## config.mk

```make
export PLATFORM = asap7
export DESIGN_NAME = uart_rx_ctrl_flat
export DESIGN_NICKNAME = d
export VERILOG_FILES = /design/src/rtl/uart_pkg.sv /design/src/rtl/uart_rx_ctrl_if.sv /design/src/rtl/uart_rx_fifo.sv /design/src/rtl/uart_rx_ctrl.sv /design/src/flat_wrapper.sv
export SDC_FILE = /design/constraint.sdc
export NUM_CORES = 1
export LEC_CHECK = 0
export BUFFER_PORTS_ARGS = -buffer_cell BUFx2_ASAP7_75t_R
export CORE_AREA = 2 2 14.2 14.4
export CORNER = BC
export DETAILED_ROUTE_END_ITERATION = 10
export DIE_AREA = 0 0 16.2 16.4
export GPL_ROUTABILITY_DRIVEN = 0
export HOLD_SLACK_MARGIN = 15.0
export PLACE_DENSITY_LB_ADDON = 0.1
export SLEW_MARGIN = 20
export SYNTH_ARGS = -nofsm -noshare
export SYNTH_HDL_FRONTEND = slang
export SYNTH_SLANG_ARGS = --single-unit
```

## constraint.sdc

```tcl
# times in ps, capacitances in fF
create_clock -name clk -period 690 [get_ports clk]
set_input_delay 34.5 -clock clk [delete_from_list [all_inputs] [get_ports clk]]
set_output_delay 34.5 -clock clk [all_outputs]
set_load 5 [all_outputs]
```

## src/rtl/uart_pkg.sv

```systemverilog
// Shared types and constants for the UART receive controller.
package uart_pkg;

    typedef enum logic [1:0] {
        DISABLED = 2'd0,
        RUN      = 2'd1,
        RECFG    = 2'd2
    } state_e;

    localparam int DEFAULT_DIV = 20;
    localparam int MIN_DIV     = 2;
    localparam int BYTE_W      = 8;

endpackage

```

## src/rtl/uart_rx_ctrl_if.sv

```systemverilog
// Signal bundle between the receive controller, the bit-level receiver and the byte consumer.
interface uart_rx_ctrl_if
    import uart_pkg::*;
#(
    parameter int DIV_W = 16,
    parameter int DEPTH = 4,
    parameter int CNT_W = 8
);

    logic                     ctrl_en;
    logic                     cfg_div_wr;
    logic [DIV_W-1:0]         cfg_div;
    logic                     baud_tick;
    logic                     rx_en;
    logic                     rx_busy;
    logic                     rx_done;
    logic [BYTE_W-1:0]        rx_data;
    logic                     rx_valid;
    logic [BYTE_W-1:0]        m_data;
    logic                     m_valid;
    logic                     m_ready;
    logic [$clog2(DEPTH):0]   fifo_level;
    logic [CNT_W-1:0]         frame_err_cnt;
    logic [CNT_W-1:0]         overrun_cnt;
    logic                     cfg_pending;

    // Controller side
    modport slave (
        input  ctrl_en, cfg_div_wr, cfg_div, rx_busy, rx_done, rx_data, rx_valid, m_ready,
        output baud_tick, rx_en, m_data, m_valid, fifo_level, frame_err_cnt, overrun_cnt,
        cfg_pending
    );

    // Environment side (receiver, consumer, software)
    modport master (
        output ctrl_en, cfg_div_wr, cfg_div, rx_busy, rx_done, rx_data, rx_valid, m_ready,
        input  baud_tick, rx_en, m_data, m_valid, fifo_level, frame_err_cnt, overrun_cnt,
        cfg_pending
    );

endinterface

```

## src/rtl/uart_rx_fifo.sv

```systemverilog
// Small circular byte FIFO; head is read combinationally from registered storage.
module uart_rx_fifo
    import uart_pkg::*;
#(
    parameter int DEPTH = 4
) (
    input  logic                   clk,
    input  logic                   rst,
    input  logic                   push_i,
    input  logic [BYTE_W-1:0]      data_i,
    input  logic                   pop_i,
    output logic [BYTE_W-1:0]      data_o,
    output logic                   full_o,
    output logic                   empty_o,
    output logic [$clog2(DEPTH):0] level_o
);

    localparam int AW = $clog2(DEPTH);

    logic [BYTE_W-1:0] mem_q [DEPTH];
    logic [AW:0]       wr_q, rd_q;
    logic              do_push, do_pop;

    // Pointers carry one extra wrap bit so full and empty are distinguishable
    assign empty_o = (wr_q == rd_q);
    assign full_o  = (wr_q[AW] != rd_q[AW]) && (wr_q[AW-1:0] == rd_q[AW-1:0]);
    assign level_o = wr_q - rd_q;

    assign do_pop  = pop_i && !empty_o;
    assign do_push = push_i && (!full_o || do_pop);

    assign data_o  = empty_o ? '0 : mem_q[rd_q[AW-1:0]];

    always_ff @(posedge clk) begin
        if (rst) begin
            wr_q <= '0;
            rd_q <= '0;
        end else begin
            if (do_push) wr_q <= wr_q + (AW+1)'(1);
            if (do_pop)  rd_q <= rd_q + (AW+1)'(1);
        end
    end

    always_ff @(posedge clk) begin
        if (do_push) mem_q[wr_q[AW-1:0]] <= data_i;
    end

endmodule

```

## src/rtl/uart_rx_ctrl.sv

```systemverilog
// UART receive controller: baud tick generation, safe divisor reconfiguration,
// received-byte FIFO and saturating error/overrun counters.
module uart_rx_ctrl
    import uart_pkg::*;
#(
    parameter int DIV_W       = 16,
    parameter int DEFAULT_DIV = uart_pkg::DEFAULT_DIV,
    parameter int DEPTH       = 4,
    parameter int CNT_W       = 8
) (
    input logic            clk,
    input logic            rst,
    uart_rx_ctrl_if.slave  bus
);

    localparam logic [DIV_W-1:0] RST_DIV = DIV_W'(DEFAULT_DIV);

    state_e           state_q, state_d;
    logic [DIV_W-1:0] div_q, div_d;
    logic [DIV_W-1:0] pend_q, pend_d;
    logic [DIV_W-1:0] cnt_q, cnt_d;
    logic [CNT_W-1:0] ferr_q, ferr_d;
    logic [CNT_W-1:0] ovr_q, ovr_d;
    logic [DIV_W-1:0] newest_div;
    logic             running, tick;
    logic             push, pop, full, empty;

    function automatic logic [DIV_W-1:0] clamp_div(input logic [DIV_W-1:0] d);
        return (d < DIV_W'(MIN_DIV)) ? DIV_W'(MIN_DIV) : d;
    endfunction

    function automatic logic [CNT_W-1:0] sat_inc(input logic [CNT_W-1:0] c);
        return (&c) ? c : c + CNT_W'(1);
    endfunction

    assign running = (state_q != DISABLED);
    assign tick    = running && (cnt_q == div_q - DIV_W'(1));

    // A write in the same cycle as the apply decision supersedes the stored pending value
    assign newest_div = bus.cfg_div_wr ? bus.cfg_div : pend_q;

    always_comb begin
        state_d = state_q;
        div_d   = div_q;
        pend_d  = pend_q;
        cnt_d   = running ? (tick ? '0 : cnt_q + DIV_W'(1)) : '0;
        unique case (state_q)
            DISABLED: begin
                if (bus.cfg_div_wr) div_d = clamp_div(bus.cfg_div);
                if (bus.ctrl_en)    state_d = RUN;
            end
            RUN: begin
                if (!bus.ctrl_en) begin
                    if (bus.cfg_div_wr) div_d = clamp_div(bus.cfg_div);
                    state_d = DISABLED;
                end else if (bus.cfg_div_wr) begin
                    if (bus.rx_busy) begin
                        pend_d  = bus.cfg_div;
                        state_d = RECFG;
                    end else begin
                        div_d = clamp_div(bus.cfg_div);
                        cnt_d = '0;
                    end
                end
            end
            RECFG: begin
                pend_d = newest_div;
                if (!bus.ctrl_en) begin
                    div_d   = clamp_div(newest_div);
                    pend_d  = '0;
                    state_d = DISABLED;
                end else if (!bus.rx_busy) begin
                    div_d   = clamp_div(newest_div);
                    pend_d  = '0;
                    cnt_d   = '0;
                    state_d = RUN;
                end
            end
            default: state_d = DISABLED;
        endcase
    end

    always_comb begin
        ferr_d = ferr_q;
        ovr_d  = ovr_q;
        if (bus.rx_done && !bus.rx_valid)                 ferr_d = sat_inc(ferr_q);
        if (bus.rx_done && bus.rx_valid && full && !pop)  ovr_d  = sat_inc(ovr_q);
    end

    always_ff @(posedge clk) begin
        if (rst) begin
            state_q <= DISABLED;
            div_q   <= RST_DIV;
            pend_q  <= '0;
            cnt_q   <= '0;
            ferr_q  <= '0;
            ovr_q   <= '0;
        end else begin
            state_q <= state_d;
            div_q   <= div_d;
            pend_q  <= pend_d;
            cnt_q   <= cnt_d;
            ferr_q  <= ferr_d;
            ovr_q   <= ovr_d;
        end
    end

    assign pop  = !empty && bus.m_ready;
    assign push = bus.rx_done && bus.rx_valid && (!full || pop);

    uart_rx_fifo #(.DEPTH(DEPTH)) u_fifo (
        .clk     (clk),
        .rst     (rst),
        .push_i  (push),
        .data_i  (bus.rx_data),
        .pop_i   (pop),
        .data_o  (bus.m_data),
        .full_o  (full),
        .empty_o (empty),
        .level_o (bus.fifo_level)
    );

    assign bus.m_valid       = !empty;
    assign bus.baud_tick     = tick;
    assign bus.rx_en         = running;
    assign bus.cfg_pending   = (state_q == RECFG);
    assign bus.frame_err_cnt = ferr_q;
    assign bus.overrun_cnt   = ovr_q;

endmodule

```

## src/flat_wrapper.sv

```systemverilog
// flat-port wrapper written by rule: the top's interface ports become plain ports
module uart_rx_ctrl_flat import uart_pkg::*;
#(
    parameter int DIV_W       = 16,
    parameter int DEFAULT_DIV = uart_pkg::DEFAULT_DIV,
    parameter int DEPTH       = 4,
    parameter int CNT_W       = 8
)
  (clk, rst, bus_ctrl_en, bus_cfg_div_wr, bus_cfg_div, bus_rx_busy, bus_rx_done, bus_rx_data, bus_rx_valid, bus_m_ready, bus_baud_tick, bus_rx_en, bus_m_data, bus_m_valid, bus_fifo_level, bus_frame_err_cnt, bus_overrun_cnt, bus_cfg_pending);
  uart_rx_ctrl_if #(.DIV_W(DIV_W), .DEPTH(DEPTH), .CNT_W(CNT_W)) bus_i ();
  input logic clk;
  input logic rst;
  input wire logic [$bits(bus_i.ctrl_en)-1:0] bus_ctrl_en;
  input wire logic [$bits(bus_i.cfg_div_wr)-1:0] bus_cfg_div_wr;
  input wire logic [$bits(bus_i.cfg_div)-1:0] bus_cfg_div;
  input wire logic [$bits(bus_i.rx_busy)-1:0] bus_rx_busy;
  input wire logic [$bits(bus_i.rx_done)-1:0] bus_rx_done;
  input wire logic [$bits(bus_i.rx_data)-1:0] bus_rx_data;
  input wire logic [$bits(bus_i.rx_valid)-1:0] bus_rx_valid;
  input wire logic [$bits(bus_i.m_ready)-1:0] bus_m_ready;
  output wire logic [$bits(bus_i.baud_tick)-1:0] bus_baud_tick;
  output wire logic [$bits(bus_i.rx_en)-1:0] bus_rx_en;
  output wire logic [$bits(bus_i.m_data)-1:0] bus_m_data;
  output wire logic [$bits(bus_i.m_valid)-1:0] bus_m_valid;
  output wire logic [$bits(bus_i.fifo_level)-1:0] bus_fifo_level;
  output wire logic [$bits(bus_i.frame_err_cnt)-1:0] bus_frame_err_cnt;
  output wire logic [$bits(bus_i.overrun_cnt)-1:0] bus_overrun_cnt;
  output wire logic [$bits(bus_i.cfg_pending)-1:0] bus_cfg_pending;
  assign bus_i.ctrl_en = bus_ctrl_en;
  assign bus_i.cfg_div_wr = bus_cfg_div_wr;
  assign bus_i.cfg_div = bus_cfg_div;
  assign bus_i.rx_busy = bus_rx_busy;
  assign bus_i.rx_done = bus_rx_done;
  assign bus_i.rx_data = bus_rx_data;
  assign bus_i.rx_valid = bus_rx_valid;
  assign bus_i.m_ready = bus_m_ready;
  assign bus_baud_tick = bus_i.baud_tick;
  assign bus_rx_en = bus_i.rx_en;
  assign bus_m_data = bus_i.m_data;
  assign bus_m_valid = bus_i.m_valid;
  assign bus_fifo_level = bus_i.fifo_level;
  assign bus_frame_err_cnt = bus_i.frame_err_cnt;
  assign bus_overrun_cnt = bus_i.overrun_cnt;
  assign bus_cfg_pending = bus_i.cfg_pending;
  uart_rx_ctrl #(.DIV_W(DIV_W), .DEFAULT_DIV(DEFAULT_DIV), .DEPTH(DEPTH), .CNT_W(CNT_W)) u_core (.clk(clk), .rst(rst), .bus(bus_i));
endmodule
```

==> impl_metrics.toml, run 1 <==
[route]
ant_nets = 0
drc = 0
via_per_inst = 7.48
finalWirelength_mm = 1.71
firstDrtPassIters = 4
wire_per_inst_um = 2.01
drt_iter0_drc = 172
vias = 6382

[floorplan]
dieArea_sq_um = 266
start_util_pct = 58.9
num_rows = 45
die_height_um = 16.4
die_w_um = 16.2
pin_count = 63
coreArea_sq_um = 147

[logic_synthesis]
yosys-top-cells-area = "DFFHQNx1 (36%), NAND2x1 (7.4%), OA21x2 (6.0%)"
synth_top_area_cell = "DFFHQNx1"
synth_cells = 687
synth_seq_cells = 106
yosys_warnings = 1
seq_area_frac_synth_pct = 35.7
synth_top_area_share_pct = 35.7
syn-num-nets = 720
ys.flop_type = "DFFHQNx1"
ys_async_sr_fraction_pct = 0
synth_cell_type_count = 38
synth.avg_cell_area_sq_um = 0.126
synth_area_sq_um = 86.5

[cells_and_area]
drive_gt1_share_pct = 37.2
antenna_cells = 0
area_delta_synth_final_pct = 10.3
layoutNonFillerInstCount = 853
final_common_cell = "DFFHQNx1"
final_cell_mix = "DFFHQNx1 (106), BUFx2 (98), INVx1 (80)"
fin_nets = 791

[worst_setup_path]
crit_buf_inv = 2
cp_slowest_cell = "OR5x1"
crit_chain = "AND4x2 > AND5x1 > XNOR2x2 > OA211x2 > OR5x1 > INVx1 > BUFx2"
worst_setup_path_start_kind = "flip-flop"
crit_type = "flip-flop to output port"
cpPeakStageDelay_ps = 68
cp_max_fo = 17
cp_data_required_time_ps = 656
endpoint_kind = "output port"
crit_family = "simple AND/OR/NAND/NOR gates"
critPathArrivalTime_ps = 349

[clock_tree]
clock_sinks = 106
clkTransAtPathRegs_ps = 23
holdBufCountCts = 35
htreeDepth = 3
cts-root-buf = "BUFx4"
cts_tree = "done"
clockBufferDepth = 2
insertion_delay_ps = 50
numCtsBuffers = 9
ctsResizeCount = 0
cts_setup_buffers = 0

[global_route]
grt_pass1_wl_mm = 2.75
first_global_vias = 5895
grt_max_degree = 53
grtUsageTotal_pct = 7.74
grt-ovfl-total = 0

[timing]
post-route-period-util_pct = 55.6
setup_viol = 0
slew_headroom_pct = 39.1
skew_ps = 3.52
fmax_ghz = 2.60
fin_crit_ps = 384
fin_tns_setup_ps = 0
hold_violations = 0
rsz0062_at_grt = "no"
worst_slew_pin_slew_ps = 195
maxSlewViolCount = 0

[power_and_ir_drop]
p_total_uw = 592
power-per-cell-area_nw_per_um2 = 6200
leakagePower_uw = 0.0593
ir_worst_vdd_uv = 1630

[min_path]
worstHoldPathType = "input port to flip-flop"

[run]
maxCapViolCount = 0

[placed_design]
io_buffers = 62
dp_hpwl_mm = 1.23
dpl.cell_count = 800

[status]
status = "finished, final reports clean"
-- cell type report --
class / instances / area, sq um
Clock buffer: 14 / 1.69
Multi-Input combinational cell: 462 / 49.0
Tap cell: 90 / 2.62
Inverter: 80 / 3.50
Clock inverter: 2 / 0.190
Fill cell: 797 / 51.5
Timing Repair Buffer: 99 / 7.51
Sequential cell: 106 / 30.9
-- final timing paths --
| check | startpoint | to | slack, ps | cells past startpoint |
|---|---|---|---|---|
| max | u_core.div_q[1]$_SDFFE_PP0P_ | bus_baud_tick | 306 | 7 |
| min | bus_rx_done | u_core.bus.frame_err_cnt[0]$_SDFFE_PP0P_ | 21 | 4 |
| max reg2reg | u_core.state_q[1]$_SDFFE_PP0P_ | u_core.pend_q[14]$_SDFFE_PP0P_ | 377 | 7 |
| min reg2reg | u_core.bus.overrun_cnt[7]$_SDFFE_PP0P_ | u_core.bus.overrun_cnt[7]$_SDFFE_PP0P_ | 37 | 1 |
-- synthesized netlist by cell type (all sizes together) (11+ instances only) --
cell type / n
AND4: 16
AND3: 35
DFFHQN: 106
OAI21: 15
AO21: 38
OA21: 51
NAND2: 73
OA211: 38
XNOR2: 23
INV: 80
BUF: 39
OR4: 12
XOR2: 14
AND2: 33
AO22: 19
OR3: 34
AOI21: 11
-- registers in the layout, summed over array words and instances, names as in the netlist, named ones only --
register                  cells
u_core.u_fifo.mem_q          32
u_core.cnt_q                 16
u_core.div_q                 16
u_core.pend_q                16
u_core.bus.frame_err_cnt      8
u_core.bus.overrun_cnt        8
u_core.u_fifo.rd_q            3
u_core.u_fifo.wr_q            3
u_core.state_q                2
-- kinds of logic after synthesis --
kind of cell	Yosys count	share of synthesized area, %
AND/OR/NAND/NOR	230	24.5
AO/OA/AOI/OAI	193	24.9
buffers and inverters	119	7.63
flip-flops	106	35.7
XOR/XNOR	37	6.87
adder cells (fa/ha/maj)	2	0.387
-- worst min-delay path: stages --
cell and delay (ps):
BUFx2 15, NAND2x1 15, OAI21x1 7, AND3x1 12
-- metal layers --
metal | up-vias | part of all wire [%] | wire (um) | GRT usage (%)
M5 | 2 | 3.9 | 66 | 2.54
M6 | 0 | 0.12 | 2 | 0
M2 | 3455 | 37 | 638 | 16.6
M1 | 2524 | - | - | -
M7 | - | 0 | 0 | 0
M3 | 346 | 51 | 875 | 16.5
M4 | 55 | 7.5 | 129 | 1.71
-- power breakdown --
part | internal [uW] | switching [uW]
clock | 61.9 | 79.4
sequential | 269 | 21.6
combinational | 88.5 | 71.9
total | 419 | 173
-- per-stage QoR --
step	setup WS (ps)	hold WS [ps]	instance area, sq um	utilization, %
after floorplan	408	35.3	86.5	-
final	306	21.5	95.5	65.0
after global routing	297	19.1	95.5	65.0
after CTS	307	19.5	95.0	64.7
after detailed placement	363	36.4	90.6	61.6
after global placement	368	36.2	90.6	61.6
Power figures use the tool's default switching activity.
==> inputs of run 2 (changes only) <==
==> constraint.sdc (replaced) <==
# times in ps, capacitances in fF
create_clock -name clk -period 385 [get_ports clk]
set_input_delay 19.25 -clock clk [delete_from_list [all_inputs] [get_ports clk]]
set_output_delay 19.25 -clock clk [all_outputs]
set_load 5 [all_outputs]
==> impl_metrics.toml, run 2 (synthesis results as in run 1) <==
[cells_and_area]
drive_gt1_share_pct = 40.5
area_delta_synth_final_pct = 13.4
final_area_sq_um = 98.1
antenna_cells = 0
largest_reg_flops = 32
final_common_cell = "BUFx2"
fin_nets = 833
final_cell_mix = "BUFx2 (137), DFFHQNx1 (106), INVx1 (80)"

[worst_setup_path]
cp_data_required_time_ps = 366
critPathArrivalTime_ps = 331
startpoint = "u_core.div_q[1]$_SDFFE_PP0P_"
r2r-start = "u_core.u_fifo.wr_q[0]$_SDFFE_PP0P_"
worst_setup_path_start_kind = "flip-flop"
cp_max_fo = 17
timing.rr.end = "u_core.u_fifo.mem_q[0][0]$_DFFE_PP_"
worstRegToRegCells = 7
crit_type = "flip-flop to output port"
cp_slowest_cell = "DFFHQNx1"
rrSetupSlack_ps = 104
crit_chain = "AND4x2 > AND5x1 > XNOR2x2 > OA211x2 > OR5x1 > BUFx3 > INVx1 > BUFx2"
cpPeakStageDelay_ps = 56
endpoint_kind = "output port"

[route]
wl_m4_um = 147
vias = 6528
finalWirelength_mm = 1.77
highest_layer = "M5"
drt-m2-wl_um = 639
via_per_inst = 7.29
wire_per_inst_um = 1.98
drc = 0
firstDrtPassIters = 4
ant_nets = 0
wl_m3_um = 915
drt_iter0_drc = 143

[timing]
fin_crit_ps = 350
maxSlewViolCount = 0
hold_violations = 0
slew_headroom_pct = 36.3
fmax_ghz = 2.85
fin_tns_setup_ps = 0
worst_slew_pin_slew_ps = 204
rsz0062_at_grt = "no"
setup_viol = 0
post-route-period-util_pct = 91.0
skew_ps = 3.37

[floorplan]
coreArea_sq_um = 147
die_w_um = 16.2
dieArea_sq_um = 266
num_rows = 45
die_height_um = 16.4
start_util_pct = 58.9
pin_count = 63

[global_route]
grt-ovfl-total = 0
grtUsageTotal_pct = 8.09
grt_pass1_wl_mm = 2.87
first_global_vias = 6125
grt_max_degree = 33

[clock_tree]
clockBufferDepth = 2
cts_setup_buffers = 0
cts-root-buf = "BUFx4"
htreeDepth = 3
ctsResizeCount = 0
numCtsBuffers = 9
insertion_delay_ps = 50
clock_sinks = 106
clkTransAtPathRegs_ps = 22
cts_tree = "done"

[power_and_ir_drop]
ir_worst_vdd_uv = 2930
power-per-cell-area_nw_per_um2 = 10800
leakagePower_uw = 0.0610

[placed_design]
place_area_sq_um = 91.0
dp_hpwl_mm = 1.24
io_buffers = 62

[run]
maxCapViolCount = 0

[min_path]
hp-start = "bus_m_ready"
hold_depth = 5
hold_end = "u_core.u_fifo.rd_q[0]$_SDFFE_PP0P_"
worstHoldPathType = "input port to flip-flop"

[status]
status = "finished, final reports clean"
==> run 2: worst max-delay path, delay by kind of cell (launching register included) <==
| kind | cells | cell delay, ps |
|---|---|---|
| buffers and inverters | 3 | 53 |
| AOI/OAI and AO/OA | 1 | 21 |
| xor gates and xnor gates | 1 | 26 |
| DFF | 1 | 56 |
| and+or+nand+nor | 3 | 119 |
==> run 2: layout make-up <==
type,count,area (sq um)
clock buffer,13,1.46
clock inverter,3,0.248
fill,775,48.8
inverter,80,3.50
multi-input combinational,462,49.0
sequential,106,30.9
tap,90,2.62
timing repair buffer,141,10.4
==> run 2: worst max path at each step <==
stage                     cells after the start                     endpoint
after floorplan                               6  u_core.cnt_q[15]$_SDFF_PP0_
after global placement                        8                bus_baud_tick
after detailed placement                      8                bus_baud_tick
after CTS                                     8                bus_baud_tick
after global routing                          8                bus_baud_tick
final                                         8                bus_baud_tick
==> run 2: per-stage QoR <==
stage	hold WS [ps]	power, uW	instances	utilization (%)	worst slack [ps]
after floorplan	24.8	772	687	-	117
after global placement	36.2	813	805	61.9	95.8
after detailed placement	36.4	816	805	61.9	90.6
after CTS	15.9	1060	895	66.8	34.8
after global routing	16.7	1090	895	66.8	26.0
final	18.2	1060	895	66.8	34.6
==> run 2: layer usage <==
layer,vias up,track usage (%)
M5,0,2.43
M4,58,1.50
M2,3487,17.1
M7,-,0
M6,0,0
M1,2607,-
M3,376,17.9
==> run 2: timing repair <==
item | in CTS | in global routing
hold buffers | 74 | 0
hold endpoints to repair | 74 | 0
setup endpoints to repair | 0 | 0
==> run 2: report_power, final <==
group          total, uW  switching [uW]  internal, uW
sequential           520            38.8           482
clock                234             139          94.5
combinational        302             133           169
total               1060             311           745
==> inputs of run 3 (changes only) <==
--- a/config.mk
+++ b/config.mk
@@ -13,6 +13,7 @@
 export GPL_ROUTABILITY_DRIVEN = 0
 export HOLD_SLACK_MARGIN = 15.0
 export PLACE_DENSITY_LB_ADDON = 0.1
+export REMOVE_ABC_BUFFERS = 1
 export SLEW_MARGIN = 20
 export SYNTH_ARGS = -nofsm -noshare
 export SYNTH_HDL_FRONTEND = slang
==> constraint.sdc (replaced) <==
# times in ps, capacitances in fF
create_clock -name clk -period 340 [get_ports clk]
set_input_delay 17 -clock clk [delete_from_list [all_inputs] [get_ports clk]]
set_output_delay 17 -clock clk [all_outputs]
set_load 5 [all_outputs]
==> impl_metrics.toml, run 3 (synthesis results as in run 1) <==
[clock_tree]
cts-root-buf = "BUFx4"
insertion_delay_ps = 52
clkTransAtPathRegs_ps = 26
cts_setup_buffers = 0
numCtsBuffers = 9
htreeDepth = 3
clockBufferDepth = 2
cts_tree = "done"
clock_sinks = 106

[floorplan]
pin_count = 63
dieArea_sq_um = 266
start_util_pct = 58.9
die_height_um = 16.4
num_rows = 45
coreArea_sq_um = 147
die_w_um = 16.2

[placed_design]
place_area_sq_um = 91.3
dpl.cell_count = 808
pre_cts_ws_ps = 61.5
io_buffers = 62
dp_hpwl_mm = 1.24

[timing]
fin_crit_ps = 326
fmax_ghz = 3.07
skew_ps = 4.11
setup_ws_ps = 13.8
setup_viol = 0
rsz0062_at_grt = "no"
worst_slew_pin_slew_ps = 125
post-route-period-util_pct = 95.9
hold_violations = 0
slew_headroom_pct = 61.1
fin_tns_setup_ps = 0
maxSlewViolCount = 0

[route]
ant_nets = 0
firstDrtPassIters = 4
drc = 0
vias = 6538
drt-m2-wl_um = 707
wire_per_inst_um = 1.93
wl_m4_um = 158
finalWirelength_mm = 1.75
wl_m3_um = 822
via_per_inst = 7.22
drt_iter0_drc = 238

[global_route]
grt_max_degree = 33
grtUsageTotal_pct = 8.01
first_global_vias = 6087
grt_pass1_wl_mm = 2.86
grt-ovfl-total = 0

[power_and_ir_drop]
clkPwrFrac_pct = 26.7
power-per-cell-area_nw_per_um2 = 12700
leakagePower_uw = 0.0627
combPwrFrac_pct = 27.2
p_sw_share_pct = 29.1
intPower_uw = 903
ir_worst_vdd_uv = 4380
switching_power_uw = 371
p_seq_share_pct = 46.1

[cells_and_area]
final_util_pct = 68.1
antenna_cells = 0
fin_nets = 844
final_cell_mix = "BUFx2 (144), DFFHQNx1 (106), INVx1 (80)"
layoutNonFillerInstCount = 906
final_common_cell = "BUFx2"
area_delta_synth_final_pct = 15.6
drive_gt1_share_pct = 41.3
largest_reg_flops = 32
final_area_sq_um = 100

[worst_setup_path]
r2r-start = "u_core.cnt_q[0]$_SDFF_PP0_"
endpoint_kind = "output port"
crit_type = "flip-flop to output port"
rrSetupSlack_ps = 61
cp_data_required_time_ps = 323
critPathArrivalTime_ps = 309
worstRegToRegCells = 6
cp_max_fo = 13
worst_setup_path_start_kind = "flip-flop"
timing.rr.end = "u_core.cnt_q[15]$_SDFF_PP0_"

[min_path]
hold_depth = 5
worstHoldPathType = "input port to flip-flop"
hold_end = "u_core.pend_q[7]$_SDFFE_PP0P_"
hp-start = "bus_cfg_div[7]"

[status]
status = "finished, final reports clean"

[run]
maxCapViolCount = 0
## run 3: cell types whose count changed in the layout (fill, tap and decap cells not counted), sizes merged
cell / change
BUF: +11
CKINVDC: +2
INV: -2
## run 3: power groups by stage
stage / Combinational, uW / Sequential, uW / Clock [uW]
final: 346 / 587 / 340
after floorplan: 260 / 604 / 0
after global placement: 316 / 605 / 0
after CTS: 346 / 587 / 343
after detailed placement: 319 / 606 / 0
after global routing: 361 / 591 / 354
## run 3: area by class of cell
type | instances | area (sq um)
clock inverters | 3 | 0.787
clock buffers | 13 | 2.03
flip-flops and latches | 106 | 30.9
fillers | 754 | 46.9
well taps | 90 | 2.62
inverters | 80 | 3.50
repair buffers | 152 | 11.2
multi-input cells | 462 | 49.0
## run 3: worst max path at each step
| stage | startpoint | depth (start not counted) | endpoint | slack, ps |
|---|---|---|---|---|
| global placement | u_core.cnt_q[0]$_SDFF_PP0_ | 6 | u_core.cnt_q[15]$_SDFF_PP0_ | 65 |
| CTS | u_core.div_q[1]$_SDFFE_PP0P_ | 7 | bus_baud_tick | 13 |
| global route | u_core.div_q[1]$_SDFFE_PP0P_ | 7 | bus_baud_tick | 4 |
| floorplan | u_core.div_q[1]$_SDFFE_PP0P_ | 6 | bus_baud_tick | 51 |
| detailed placement | u_core.cnt_q[0]$_SDFF_PP0_ | 6 | u_core.cnt_q[15]$_SDFF_PP0_ | 62 |
| finish | u_core.div_q[1]$_SDFFE_PP0P_ | 7 | bus_baud_tick | 14 |
## run 3: worst max-delay path, cell delays in order (launching register included)
cell and delay, ps:
DFFHQNx1 58, AND4x2 50, AND5x1 37, XNOR2x2 26
OA211x2 21, OR5x1 35, INVx1 8, BUFx2 20
## run 3: metrics by stage
stage                     hold slack, ps  total power, uW
after global placement              36.1              921
after CTS                           15.3             1280
after detailed placement            36.5              925
final                               16.5             1270
after floorplan                     11.7              864
after global routing                15.1             1310
## run 3: what timing repair did
action | in CTS | in global routing
gates resized for setup | 0 | 0
hold buffers | 82 | 0
endpoints found under the setup margin | 0 | 0
hold endpoints to repair | 74 | 0
## run 3: metal layers
metal	global-route usage, %	share of wire (%)	up-vias
M1	-	-	2629
M2	18.7	40	3498
M3	15.8	47	357
M4	1.99	9.0	54
M5	2.40	3.6	0
M6	0	0	0
M7	0	0	-
